`src/rtl/pc_sequencer.sv`:
```
// Instruction-fetch sequencer: drives the program-counter load, the instruction
// memory request, and the decode-side instruction register.
module pc_sequencer (
  input  logic        CLK,
  input  logic        Reset,
  input  logic [32:1] currentAddress,
  output logic        PCWrite,
  output logic [32:1] newAddress,
  output logic        imem_req,
  input  logic        imem_ready,
  input  logic [32:1] imem_rdata,
  input  logic        branch_taken,
  input  logic [32:1] branch_target,
  input  logic        stall_req,
  output logic [32:1] instr_out,
  output logic        instr_valid,
  output logic        flush,
  output logic [16:1] fetch_count
);

  typedef enum logic [1:0] {
    WAIT0   = 2'd0,
    FETCH   = 2'd1,
    STALL   = 2'd2,
    DISCARD = 2'd3
  } state_t;

  state_t      state_q, state_d;
  logic [32:1] instr_q, instr_d;
  logic [32:1] hold_q, hold_d;
  logic        hold_valid_q, hold_valid_d;
  logic        valid_q, valid_d;
  logic [16:1] count_q, count_d;
  logic [32:1] seq_address;

  assign seq_address = currentAddress + 32'd4;

  assign instr_out   = instr_q;
  assign instr_valid = valid_q;
  assign fetch_count = count_q;

  always_ff @(posedge CLK or posedge Reset) begin
    if (Reset) begin
      state_q      <= WAIT0;
      instr_q      <= '0;
      hold_q       <= '0;
      hold_valid_q <= 1'b0;
      valid_q      <= 1'b0;
      count_q      <= '0;
    end else begin
      state_q      <= state_d;
      instr_q      <= instr_d;
      hold_q       <= hold_d;
      hold_valid_q <= hold_valid_d;
      valid_q      <= valid_d;
      count_q      <= count_d;
    end
  end

  always_comb begin
    state_d      = state_q;
    instr_d      = instr_q;
    hold_d       = hold_q;
    hold_valid_d = hold_valid_q;
    // An undelivered cycle drops the valid flag unless decode is holding it.
    valid_d      = stall_req ? valid_q : 1'b0;
    count_d      = count_q;
    PCWrite      = 1'b0;
    newAddress   = seq_address;
    imem_req     = 1'b0;
    flush        = 1'b0;

    if (!Reset) begin
      case (state_q)
        WAIT0: begin
          state_d = FETCH;
        end
        FETCH: begin
          imem_req = 1'b1;
          if (branch_taken) begin
            state_d = imem_ready ? FETCH : DISCARD;
          end else if (imem_ready && stall_req) begin
            hold_d       = imem_rdata;
            hold_valid_d = 1'b1;
            state_d      = STALL;
          end else if (imem_ready) begin
            instr_d = imem_rdata;
            valid_d = 1'b1;
            count_d = count_q + 16'd1;
            PCWrite = 1'b1;
          end
        end
        STALL: begin
          if (branch_taken) begin
            state_d = FETCH;
          end else if (!stall_req) begin
            instr_d      = hold_q;
            valid_d      = hold_valid_q;
            hold_valid_d = 1'b0;
            count_d      = count_q + 16'd1;
            PCWrite      = 1'b1;
            state_d      = FETCH;
          end
        end
        DISCARD: begin
          // A redirect here still leaves the old response in flight unless it lands now.
          if (imem_ready) begin
            state_d = FETCH;
          end
        end
        default: begin
          state_d = WAIT0;
        end
      endcase

      if (branch_taken && state_q != WAIT0) begin
        PCWrite      = 1'b1;
        newAddress   = branch_target;
        flush        = 1'b1;
        valid_d      = 1'b0;
        hold_valid_d = 1'b0;
      end
    end
  end

endmodule

```
`config.mk`:
```
export PLATFORM = ihp-sg13g2
export DESIGN_NAME = pc_sequencer
export DESIGN_NICKNAME = d
export VERILOG_FILES = /design/src/rtl/pc_sequencer.sv
export SDC_FILE = /design/constraint.sdc
export NUM_CORES = 1
export LEC_CHECK = 0
export BUFFER_PORTS_ARGS = -buffer_cell sg13g2_buf_2
export CORE_MARGIN = 24
export CORE_UTILIZATION = 52
export DETAILED_ROUTE_END_ITERATION = 12
export PLACE_DENSITY = 0.83
export SLEW_MARGIN = 5
export SYNTH_ARGS = -nofsm -noshare
export SYNTH_HDL_FRONTEND = slang
export SYNTH_SLANG_ARGS = --single-unit
```
`constraint.sdc`:
```
create_clock -name CLK -period 3.2 [get_ports CLK]
set_input_delay 0.64 -clock CLK [delete_from_list [all_inputs] [get_ports CLK]]
set_output_delay 0.64 -clock CLK [all_outputs]
set_load 0.01 [all_outputs]
```
# ---- Word-level counts from Yosys, hierarchy flattened
# Cells that the tools add are included.
dict set report op_classes {
  n_mux 48
  add_sub_neg 2
  n_bitwise 2
  n_lt_le_gt_ge 0
  multipliers 0
  n_eq_ne 15
  shifts 0
  reduce_logical 10
  div 0
}
# cell count
set op_table {}
lappend op_table {{32-bit two-way mux} 7}
lappend op_table {{16-bit two-way mux} 5}
lappend op_table {{32-bit case mux with 2 select lines} 1}
lappend op_table {{32-bit by 3-bit adder with 32-bit output, second input constant} 1}
lappend op_table {{16-bit case mux with 2 select lines} 1}
lappend op_table {{1-bit two-way mux} 24}
lappend op_table {{3-bit inequality test, second input constant} 6}
lappend op_table {{16-bit by 1-bit adder with 16-bit output, second input constant} 1}
lappend op_table {{2-bit two-way mux} 6}
lappend op_table {{2-bit inequality test, second input constant} 6}
lappend op_table {{2-bit case mux with 4 select lines} 1}
lappend op_table {{4-bit AND reduction} 2}
lappend op_table {{7-bit AND reduction} 1}
lappend op_table {{1-bit case mux with 2 select lines} 3}
lappend op_table {{6-bit AND reduction} 1}
lappend op_table {{2-bit equality test, second input constant} 2}
lappend op_table {{2-bit nonzero test} 2}
lappend op_table {{3-bit nonzero test} 1}
lappend op_table {{2-bit by 1-bit equality test with 1-bit output, second input constant} 1}
lappend op_table {{1-bit logical AND} 2}
lappend op_table {{2-bit zero test} 1}
lappend op_table {{1-bit inverter} 2}
dict set report word_totals {
  latch_bits 0
  mem_count 0
  output_inout_bits 84
  in_bits 101
  rom_bits 0
  register_bits 84
  word_cells 83
  mem_bits_rw 0
}

# ---- Longest topological paths before layout
# Gate-level depths: netlist of the first run.
dict set report logic_depth {
  depth_word 7
  mapped_depth 8
  mapped_depth_nobuf 5
}

# ---- Least setup slack after synthesis of the first run
# OpenSTA, ideal clock, no wires.
dict set report synth_path {
  kind {in2out}
  start {input port Reset}
  end {output port imem_req}
  required_time_ps 2560
  arrival_ps 2369
  slack_ps 191
  path_stages 4
  n_path_buf 1
  path_cell_list {buf_1 -> inv_1 -> nand2_1 -> nor2_1}
}
dict set report synth_between {
  elab_chain_cells 1
}
# item line_no
set synth_lines {}
lappend synth_lines {{from (decl)} 5} ;# input logic Reset,
lappend synth_lines {{1-bit two-way mux} 73} ;# if (!Reset) begin
lappend synth_lines {{to (decl)} 9} ;# output logic imem_req,
# Every way passes these cells.

# ---- Final worst setup path of the first run
dict set report layout_path {
  start {input port currentAddress[12] in the netlist's numbering}
  end {output port newAddress[30] in the netlist's numbering}
}
dict set report layout_between {
  elab_chain_cells 3
}
# item line_no
set layout_lines {}
lappend layout_lines {{from (decl)} 6} ;# input logic [32:1] currentAddress,
lappend layout_lines {{32-bit by 3-bit adder with 32-bit output *} 36} ;# assign seq_address = currentAddress + 32'd4;
lappend layout_lines {{32-bit two-way mux} 116} ;# if (branch_taken && state_q != WAIT0) begin
lappend layout_lines {{32-bit two-way mux *} 73}
lappend layout_lines {{to (decl)} 8} ;# output logic [32:1] newAddress,
# Mark *: on every way between the ends. The rest lies on a longest branch, timed or not.

==> results of run 1 <==
[state kept, by name, summed over array words and instances (netlist names)]
name	count
fetch_count	16
hold_q	32
hold_valid_q	1
instr_out	32
instr_valid	1
state_q	2
[layout by cell type (no fill, tap or decap), types with 4 or more instances in the layout]
cell type,n
nand2_1,39
xnor2_1,28
nor3_2,6
o21ai_1,31
nor3_1,8
a21oi_1,5
nand3_1,14
xor2_1,17
and2_1,4
buf_8,16
nor2_1,11
dfrbpq_1,84
nand2b_1,4
buf_1,38
inv_1,25
mux2_1,102
nand4_1,11
buf_2,186
and3_1,5
[final cells by class]
class,instances,area share [%]
multi-input combinational,302,37.6
clock inverter,12,0.617
clock buffer,17,3.70
sequential,84,38.9
timing repair buffer,224,18.5
inverter,13,0.668
[metrics by stage]
| step | instances | hold slack [ns] | worst slack, ns |
|---|---|---|---|
| 6_report | 652 | 0.297 | 0.577 |
| 5_1_grt | 652 | 0.310 | 0.443 |
| 4_1_cts | 652 | 0.296 | 0.589 |
| 3_5_place_dp | 623 | 0.285 | 0.590 |
| 3_3_place_gp | 623 | 0.267 | 0.631 |
| 2_1_floorplan | 431 | 0.281 | 0.191 |
[power breakdown]
| group | switching [mW] | internal [mW] | total, mW |
|---|---|---|---|
| Combinational | 0.251 | 0.345 | 0.597 |
| Clock | 0.274 | 0.388 | 0.662 |
| Sequential | 0.124 | 1.87 | 2.00 |
| Total | 0.650 | 2.61 | 3.26 |
[final timing paths]
path                               startpoint         endpoint  slack, ns  depth (start not counted)
max                        currentAddress[12]   newAddress[30]       0.58                          8
min                           fetch_count[15]  fetch_count[15]       0.30                          1
max reg2reg                        state_q[1]    instr_out[28]       1.42                          6
min reg2reg                   fetch_count[15]  fetch_count[15]       0.30                          1
max in group asynchronous               Reset       hold_q[17]       1.75                          5
min in group asynchronous               Reset     hold_valid_q       0.67                          2
[kinds of logic after synthesis]
kind of cell	synth area share (%)
flops	48.5
simple gates	13.2
xor+xnor	7.69
compound gates	4.17
mux	21.8
buf+inv	4.68
[layer usage]
layer | GRT usage, % | wire length [microns] | vias up
Metal1 | - | - | 1995
Metal2 | 20.5 | 9990 | 1819
Metal3 | 14.6 | 9370 | 73
Metal4 | 0.0727 | 320 | 0
Metal5 | 0 | 0 | -
==> summary.txt, run 1 <==
Outcome
  – Status: complete, but fails checks
  – Violated checks: max-fanout violations

Setup path
  – Critical Path, Cell by Cell: buf_2, and3_1, nand4_1, buf_1, nor4_2, xor2_1, mux2_1, buf_2
  – Worst-path fanout max: 8
  – Delay-heaviest family, CP: simple AND/OR/NAND/NOR gates
  – Worst path bufs/invs: 3
  – CP peak stage delay: 0.33 ns
  – Kind of end point of the critical path: output port
  – CP max stage cell: nand4_1
  – Crit path top cell by count: buf_2
  – Worst Setup Path Type: primary input to output port
  – Critical Path RT: ~2.6 ns
  – Startpoint Class: primary input
  – Worst Path Arrival: 1.98 ns

Timing
  – Tcrit/Tclk final: between 80 and 90%
  – Highest Clock Rate: approximately 0.38 GHz
  – Final hold vios: 0
  – RSZ-0062 raised after global routing: false
  – Fin Setup TNS: 0 ns
  – Clk_skew: between 0.002 and 0.003 ns
  – Slew HR: about 80%
  – Final Setup Violations: 0
  – Tmin final: 2.62 ns
  – Number of max-fanout violations in the final report: 1
  – Worst-Margin Slew: 0.491 ns
  – Slew Limit Fails: 0

Placement
  – PortBufs: between 150 and 200
  – Placed inst area: approximately 0.01 sq mm
  – GP Congestion: 0.634
  – Hpwl dp: about 16000 microns

Global routing
  – Initial antenna violation count: 0
  – Number of global-route vias before repair: ~4200
  – Grt total ovfl: 0
  – First-pass GRT wire length: 30100 microns
  – Largest net degree at the start of global routing: 17
  – GRT Overall Usage: 8.63%

Synth
  – Top post-synthesis cells by area: dfrbpq_1, mux2_1, xnor2_1
  – Synth Flop Type: dfrbpq_1
  – Sequential share of the synthesized area: between 40 and 50%
  – Post-Syn Area per Cell: slightly below 20 sq um
  – Yosys top cell area share: between 40% and 50%
  – Largest area contributor in the netlist: dfrbpq_1
  – Synthesized area: approximately 0.0085 sq mm
  – YS warnings: 1
  – Top-count cell post-synth: mux2_1
  – FF+latch count, synth: 84
  – Mapped Nets: around 530
  – Synth cell count leaders: mux2_1, dfrbpq_1, nand2_1
  – Post-synthesis cell count: approximately 430
  – Netlist cell types: 31

Finish
  – Layout cell share with drive strength beyond 1: 32.7%
  – Antenna diodes: 0
  – FF+latch area: between 0.004 and 0.005 sq mm
  – Final Util: 66.5%
  – Number of fill cells in the layout: between 700 and 800
  – Multi-input gate area: about 0.004 sq mm
  – Finished Cell Area: roughly 0.011 sq mm
  – P&R area growth vs syn: 24.7%
  – Final net count: between 700 and 800

Clock tree
  – Hold buffers post-CTS: 0
  – CTS tree: done
  – Resized cells post-CTS: 0
  – Clk sinks: 84
  – CTS max path bufs: 2
  – Setup bufs post-CTS: 0
  – # H-tree levels: 4
  – Worst-Skew Late Latency: 0.33 ns
  – Clock slew at reported path FFs: around 0.03 ns
  – Number of CTS-inserted buffers: 17
  – Clock Tree Root: buf_4

Hold path
  – HP Class: flip-flop to flip-flop

Detailed routing
  – Antenna Violating Nets Remaining: 0
  – Routed WL: slightly below 20000 microns
  – Starting DRT DRC Count: between 100 and 150
  – Avg WL per Cell: about 30 microns
  – First-pass detailed-route iteration total: 4
  – Via density: between 5 and 6
  – Vias: 3887
  – DR DRC count: 0

Floorplan
  – # rows: 33
  – Die height: approximately 180 microns
  – Io pins: 185
  – Initial Util: 53.3%
  – Die Area: 0.0309 sq mm
  – Die W: 176 microns
  – TAP cells: 0
  – Core area: about 0.016 sq mm

Job
  – Maxcap violations: 0

Power
  – Power Total: 3.26 mW
  – Leak pwr: 416 nW
  – Pwr dens: 308 mW/mm^2
  – VDD IR-drop max: 0.00302 V
Note: power is estimated with default switching activity, not from simulation.
==> inputs of run 2 (changes only) <==
- CORE_UTILIZATION: 52 -> 47
- PLACE_DENSITY: 0.83 -> 0.79
- clock period: 3.2 -> 2.4 ns (I/O delays scaled with it)
==> run 2 against run 1 <==
Effect of this change: the flow still finishes with violations (max-fanout violations); clock skew grew 0.0016 ns; hold slack lost 0.0040 ns; first-iteration DRC count is 6.0% lower; sequential power grew 33%; critical path depth did not move; total power grew 33%.
==> summary.txt, run 2 (same netlist as run 1, synthesis figures left out) <==
Finish
  – Final net count: 745 (was 743)
  – Antenna diodes: 0 (unchanged)
  – Layout cell share with drive strength beyond 1: 33.3% (was 32.7%)
  – P&R area growth vs syn: 24.9% (was 24.7%)
  – Number of fill cells in the layout: 859 (was 722)
  – Finished Cell Area: 0.0106 sq mm (about the same)
  – Most frequent cells in the layout: buf_2, mux2_1, dfrbpq_1, nand2_1, buf_1 (unchanged)
  – Most common cell after layout, fill and taps aside: buf_2 (unchanged)

Setup path
  – R2R Path End: instr_out[1] (was instr_out[28])
  – Worst Setup Path Type: primary input to output port (unchanged)
  – Worst path bufs/invs: 3 (unchanged)
  – Startpoint Class: primary input (unchanged)
  – Critical Path RT: 1.92 ns (was 2.56 ns)
  – Reg2Reg Depth: 6 (unchanged)
  – Reg-to-reg setup timing slack: 0.77 ns (was 1.42 ns)
  – Worst-path fanout max: 8 (unchanged)
  – Crit path top cell by count: buf_2 (unchanged)
  – Worst Path Arrival: 1.75 ns (was 1.98 ns)
  – CP max stage cell: nand4_1 (unchanged)
  – Critical Path, Cell by Cell: buf_2, and3_1, nand4_1, buf_2, nor4_2, xor2_1, mux2_1, buf_2 (was buf_2, and3_1, nand4_1, buf_1, nor4_2, xor2_1, mux2_1, buf_2)
  – Kind of end point of the critical path: output port (unchanged)
  – Delay-heaviest family, CP: simple AND/OR/NAND/NOR gates (unchanged)
  – CP peak stage delay: 0.31 ns (was 0.33 ns)
  – Reg-to-Reg Start: state_q[1] (unchanged)

Clock tree
  – Number of CTS-inserted buffers: 17 (unchanged)
  – Clock Tree Root: buf_4 (unchanged)
  – CTS max path bufs: 2 (unchanged)
  – Worst-Skew Late Latency: 0.33 ns (about the same)
  – Setup bufs post-CTS: 0 (unchanged)
  – # H-tree levels: 4 (unchanged)
  – CTS tree: done (unchanged)
  – Hold buffers post-CTS: 0 (unchanged)
  – Clk sinks: 84 (unchanged)
  – Resized cells post-CTS: 0 (unchanged)
  – Clock slew at reported path FFs: 0.03 ns (about the same)

Hold path
  – HP Class: flip-flop to flip-flop (unchanged)
  – Hold_sp: fetch_count[16] (was fetch_count[15])
  – WHS Endpoint: fetch_count[16] (was fetch_count[15])
  – Hold depth: 1 (unchanged)

Timing
  – Slew HR: 82.1% (was 80.4%)
  – RSZ-0062 raised after global routing: false (unchanged)
  – Tcrit/Tclk final: just over 90%
  – Number of max-fanout violations in the final report: 1 (unchanged)
  – Highest Clock Rate: 0.449 GHz
  – Fin Hold WS: 0.293 ns (was 0.297 ns)
  – Final Setup Violations: 0 (unchanged)
  – Final hold vios: 0 (unchanged)
  – Clk_skew: 0.00441 ns (was 0.00283 ns)
  – Slew Limit Fails: 0 (unchanged)
  – Worst-Margin Slew: 0.448 ns (was 0.491 ns)
  – Fin Setup TNS: 0 ns (unchanged)
  – Tmin final: between 2 and 2.5 ns

Global routing
  – GRT Overall Usage: 7.90% (was 8.63%)
  – Initial antenna violation count: 0 (unchanged)
  – Number of global-route vias before repair: 4075 (was 4226)
  – First-pass GRT wire length: 29400 microns (was 30100 microns)
  – Grt total ovfl: 0 (unchanged)
  – Largest net degree at the start of global routing: 17 (unchanged)

Placement
  – Hpwl dp: 16600 microns (was 16400 microns)
  – Placed inst area: 0.0102 sq mm (was 0.0101 sq mm)
  – PortBufs: 184 (unchanged)
  – GP Congestion: 0.627 (was 0.634)

Job
  – Maxcap violations: 0 (unchanged)

Detailed routing
  – Starting DRT DRC Count: 140 (was 149)
  – Antenna Violating Nets Remaining: 0 (unchanged)
  – Via density: 5.79 (was 5.96)
  – First-pass detailed-route iteration total: 4 (unchanged)
  – Avg WL per Cell: 30.5 microns (was 30.2 microns)
  – Routed WL: 19900 microns (was 19700 microns)
  – DR DRC count: 0 (unchanged)
  – Vias: 3784 (was 3887)

Outcome
  – Status: complete, but fails checks (unchanged)
  – Violated checks: max-fanout violations (unchanged)

Floorplan
  – Die height: 182 microns (was 176 microns)
  – Core area: 0.0173 sq mm (was 0.0159 sq mm)
  – Io pins: 185 (unchanged)
  – Die Area: 0.0333 sq mm (was 0.0309 sq mm)
  – # rows: 34 (was 33)
  – Die W: 182 microns (was 176 microns)
  – Initial Util: 49.2% (was 53.3%)
  – TAP cells: 0 (unchanged)

Power
  – VDD IR-drop max: 0.00467 V (was 0.00302 V)
  – Leak pwr: 492 nW (was 416 nW)
  – Power Total: 4.34 mW (was 3.26 mW)
  – Pwr dens: 409 mW/mm^2 (was 308 mW/mm^2)
-- run 2: cell count changes in the layout (fill, tap and decap cells not counted) --
cell   delta
buf_1     -2
buf_2     +4
inv_1     -1
inv_2     +1
-- run 2: where the power goes --
part / switching [mW] / internal [mW] / total (mW)
Sequential: 0.164 / 2.50 / 2.66
Clock: 0.361 / 0.517 / 0.879
Combinational: 0.335 / 0.462 / 0.797
-- run 2: worst max-delay path by stage --
stage / end / slack [ns] / from / cells past startpoint
floorplan: hold_q[10] / 0.34 / Reset / 7
global placement: newAddress[30] / 0.26 / currentAddress[14] / 8
detailed placement: newAddress[30] / 0.17 / currentAddress[12] / 8
CTS: newAddress[30] / 0.16 / currentAddress[13] / 8
global route: newAddress[30] / 0.06 / currentAddress[12] / 8
finish: newAddress[30] / 0.17 / currentAddress[12] / 8
-- run 2: layout make-up --
class	instances	area [sq um]	area share (%)
Inverter	13	72.6	0.684
Sequential cell	84	4120	38.8
Timing Repair Buffer	226	1980	18.7
Multi-Input combinational cell	302	3980	37.5
Clock buffer	17	392	3.69
Clock inverter	12	65.3	0.616
-- run 2: stage by stage --
step | worst slack [ns] | cells | util, %
finish | 0.172 | 654 | 61.4
global route | 0.0593 | 654 | 61.4
CTS | 0.164 | 654 | 61.4
detailed placement | 0.167 | 625 | 58.8
global placement | 0.255 | 625 | 58.8
floorplan | 0.343 | 431 | -
-- run 2: routing by layer --
layer   vias up  GRT usage, %  wire length, microns
Metal4        0             0                   217
Metal3       44          13.5                  9530
Metal1     1998             -                     -
Metal2     1742          18.7                 10200
Metal5        -             0                     0
==> inputs of run 3 (changes only) <==
- MAX_ROUTING_LAYER: not set -> Metal4
==> run 3 against run 2 <==
Effect of this change: the run still ends with max-fanout violations unresolved; sequential power is essentially flat; worst setup slack improved by 0.0040 ns; register-to-register slack barely moved; critical endpoint unchanged; combinational power about the same; count of clock-buffer cells in the layout unchanged; largest cell class unchanged; hold slack worse by 0.00057 ns; sequential share of layout area unchanged; non-clock buffer count unchanged; maximum frequency up 0.18%.
==> summary.txt, run 3 (same netlist as run 1, synthesis figures left out) <==
Detailed routing
  – WL Metal2: 10200 microns (about the same)
  – Vias: 3819 (was 3784)
  – Routed wl Metal4: 251 microns (was 217 microns)
  – Via density: 5.84 (was 5.79)
  – DR DRC count: 0 (unchanged)
  – Routed WL: 20000 microns (was 19900 microns)
  – First-pass detailed-route iteration total: 4 (unchanged)
  – Starting DRT DRC Count: 150 (was 140)
  – Avg WL per Cell: 30.6 microns (was 30.5 microns)
  – Metal3 wire length: 9540 microns (was 9530 microns)
  – Antenna Violating Nets Remaining: 0 (unchanged)
  – Highest routed layer: Metal4 (unchanged)

Setup path
  – Critical Path, Cell by Cell: buf_2, and3_1, nand4_1, buf_2, nor4_2, xor2_1, mux2_1, buf_2 (unchanged)
  – Startpoint Class: primary input (unchanged)
  – CP max stage cell: nand4_1 (unchanged)
  – Delay-heaviest family, CP: simple AND/OR/NAND/NOR gates (unchanged)
  – Worst Path Arrival: 1.74 ns (was 1.75 ns)
  – Reg-to-reg setup timing slack: 0.78 ns (was 0.77 ns)
  – CP peak stage delay: 0.30 ns (was 0.31 ns)
  – Crit path top cell by count: buf_2 (unchanged)
  – Worst-path fanout max: 8 (unchanged)
  – Worst path bufs/invs: 3 (unchanged)
  – Kind of end point of the critical path: output port (unchanged)
  – Critical Path RT: 1.92 ns (about the same)
  – Worst Setup Path Type: primary input to output port (unchanged)

Power
  – Power Total: 4.34 mW (about the same)
  – VDD IR-drop max: 0.00465 V (was 0.00467 V)
  – Pwr dens: 409 mW/mm^2 (about the same)
  – Leak pwr: 492 nW (unchanged)

Global routing
  – Number of global-route vias before repair: 4113 (was 4075)
  – Initial antenna violation count: 0 (unchanged)
  – Largest net degree at the start of global routing: 17 (unchanged)
  – GRT Overall Usage: 11.0% (was 7.90%)
  – First-pass GRT wire length: 29500 microns (was 29400 microns)
  – Grt total ovfl: 0 (unchanged)

Placement
  – Post-placement cell count: 625 (unchanged)
  – PortBufs: 184 (unchanged)
  – Hpwl dp: 16600 microns (unchanged)
  – GP Congestion: 0.789 (was 0.627)
  – Dpl ws: 0.167 ns (unchanged)

Timing
  – Clk_skew: 0.00437 ns (was 0.00441 ns)
  – Final Setup Violations: 0 (unchanged)
  – Final hold vios: 0 (unchanged)
  – Slew HR: 82.2% (was 82.1%)
  – Highest Clock Rate: 0.450 GHz (was 0.449 GHz)
  – Tcrit/Tclk final: 92.7% (was 92.8%)
  – Worst setup margin: 0.176 ns (was 0.172 ns)
  – Tmin final: 2.22 ns (was 2.23 ns)
  – Fin Setup TNS: 0 ns (unchanged)
  – Slew Limit Fails: 0 (unchanged)
  – RSZ-0062 raised after global routing: false (unchanged)
  – Number of max-fanout violations in the final report: 1 (unchanged)
  – Worst-Margin Slew: 0.445 ns (was 0.448 ns)

Floorplan
  – Die Area: 0.0333 sq mm (unchanged)
  – # rows: 34 (unchanged)
  – Initial Util: 49.2% (unchanged)
  – TAP cells: 0 (unchanged)
  – Die height: 182 microns (unchanged)
  – Core area: 0.0173 sq mm (unchanged)
  – Io pins: 185 (unchanged)
  – Die W: 182 microns (unchanged)

Finish
  – Layout cell share with drive strength beyond 1: 33.3% (unchanged)
  – Final Util: 61.4% (unchanged)
  – Fin cells: 654 (unchanged)
  – Most frequent cells in the layout: buf_2, mux2_1, dfrbpq_1, nand2_1, buf_1 (unchanged)
  – P&R area growth vs syn: 24.9% (unchanged)
  – Number of fill cells in the layout: 859 (unchanged)
  – Antenna diodes: 0 (unchanged)
  – Most common cell after layout, fill and taps aside: buf_2 (unchanged)
  – Final net count: 745 (unchanged)

Outcome
  – Violated checks: max-fanout violations (unchanged)
  – Status: complete, but fails checks (unchanged)

Job
  – Maxcap violations: 0 (unchanged)

Clock tree
  – Clock slew at reported path FFs: 0.03 ns (about the same)
  – CTS max path bufs: 2 (unchanged)
  – Clock Tree Root: buf_4 (unchanged)
  – # H-tree levels: 4 (unchanged)
  – Number of CTS-inserted buffers: 17 (unchanged)
  – Worst-Skew Late Latency: 0.33 ns (about the same)
  – Hold buffers post-CTS: 0 (unchanged)
  – Resized cells post-CTS: 0 (unchanged)
  – CTS tree: done (unchanged)
  – Clk sinks: 84 (unchanged)
  – Setup bufs post-CTS: 0 (unchanged)

Hold path
  – HP Class: flip-flop to flip-flop (unchanged)
-- run 3: cell counts in the layout (fill, tap and decap cells not counted) --
Identical to the previous run, type by type.
-- run 3: area by class of cell --
| cell class | count | area (sq um) | share of cell area, % |
|---|---|---|---|
| repair buffers | 226 | 1980 | 18.7 |
| multi-input cells | 302 | 3980 | 37.5 |
| clock buffers | 17 | 392 | 3.69 |
| inverters | 13 | 72.6 | 0.684 |
| clock inverters | 12 | 65.3 | 0.616 |
| flip-flops and latches | 84 | 4120 | 38.8 |
-- run 3: path summary, 6_finish.rpt --
| kind | to | start | cells past startpoint |
|---|---|---|---|
| setup / recovery | newAddress[30] | currentAddress[13] | 8 |
| hold / removal | fetch_count[8] | fetch_count[8] | 1 |
| setup reg to reg | instr_out[1] | state_q[0] | 6 |
| hold reg to reg | fetch_count[8] | fetch_count[8] | 1 |
| max in group asynchronous | instr_out[11] | Reset | 6 |
| min in group asynchronous | hold_valid_q | Reset | 3 |
-- run 3: per-stage QoR --
| stage | instance area, sq um | hold WS, ns |
|---|---|---|
| floorplan | 8500 | 0.281 |
| global placement | 10200 | 0.267 |
| detailed placement | 10200 | 0.281 |
| CTS | 10600 | 0.296 |
| global route | 10600 | 0.310 |
| finish | 10600 | 0.292 |
-- run 3: power by group --
part | switching (mW) | internal [mW]
Sequential | 0.165 | 2.50
Combinational | 0.336 | 0.462
Clock | 0.363 | 0.517
-- run 3: layer usage --
layer,GRT usage (%),vias to the layer above
Metal1,-,1999
Metal2,18.8,1761
Metal3,13.4,59
Metal4,0,0
Metal5,-,-
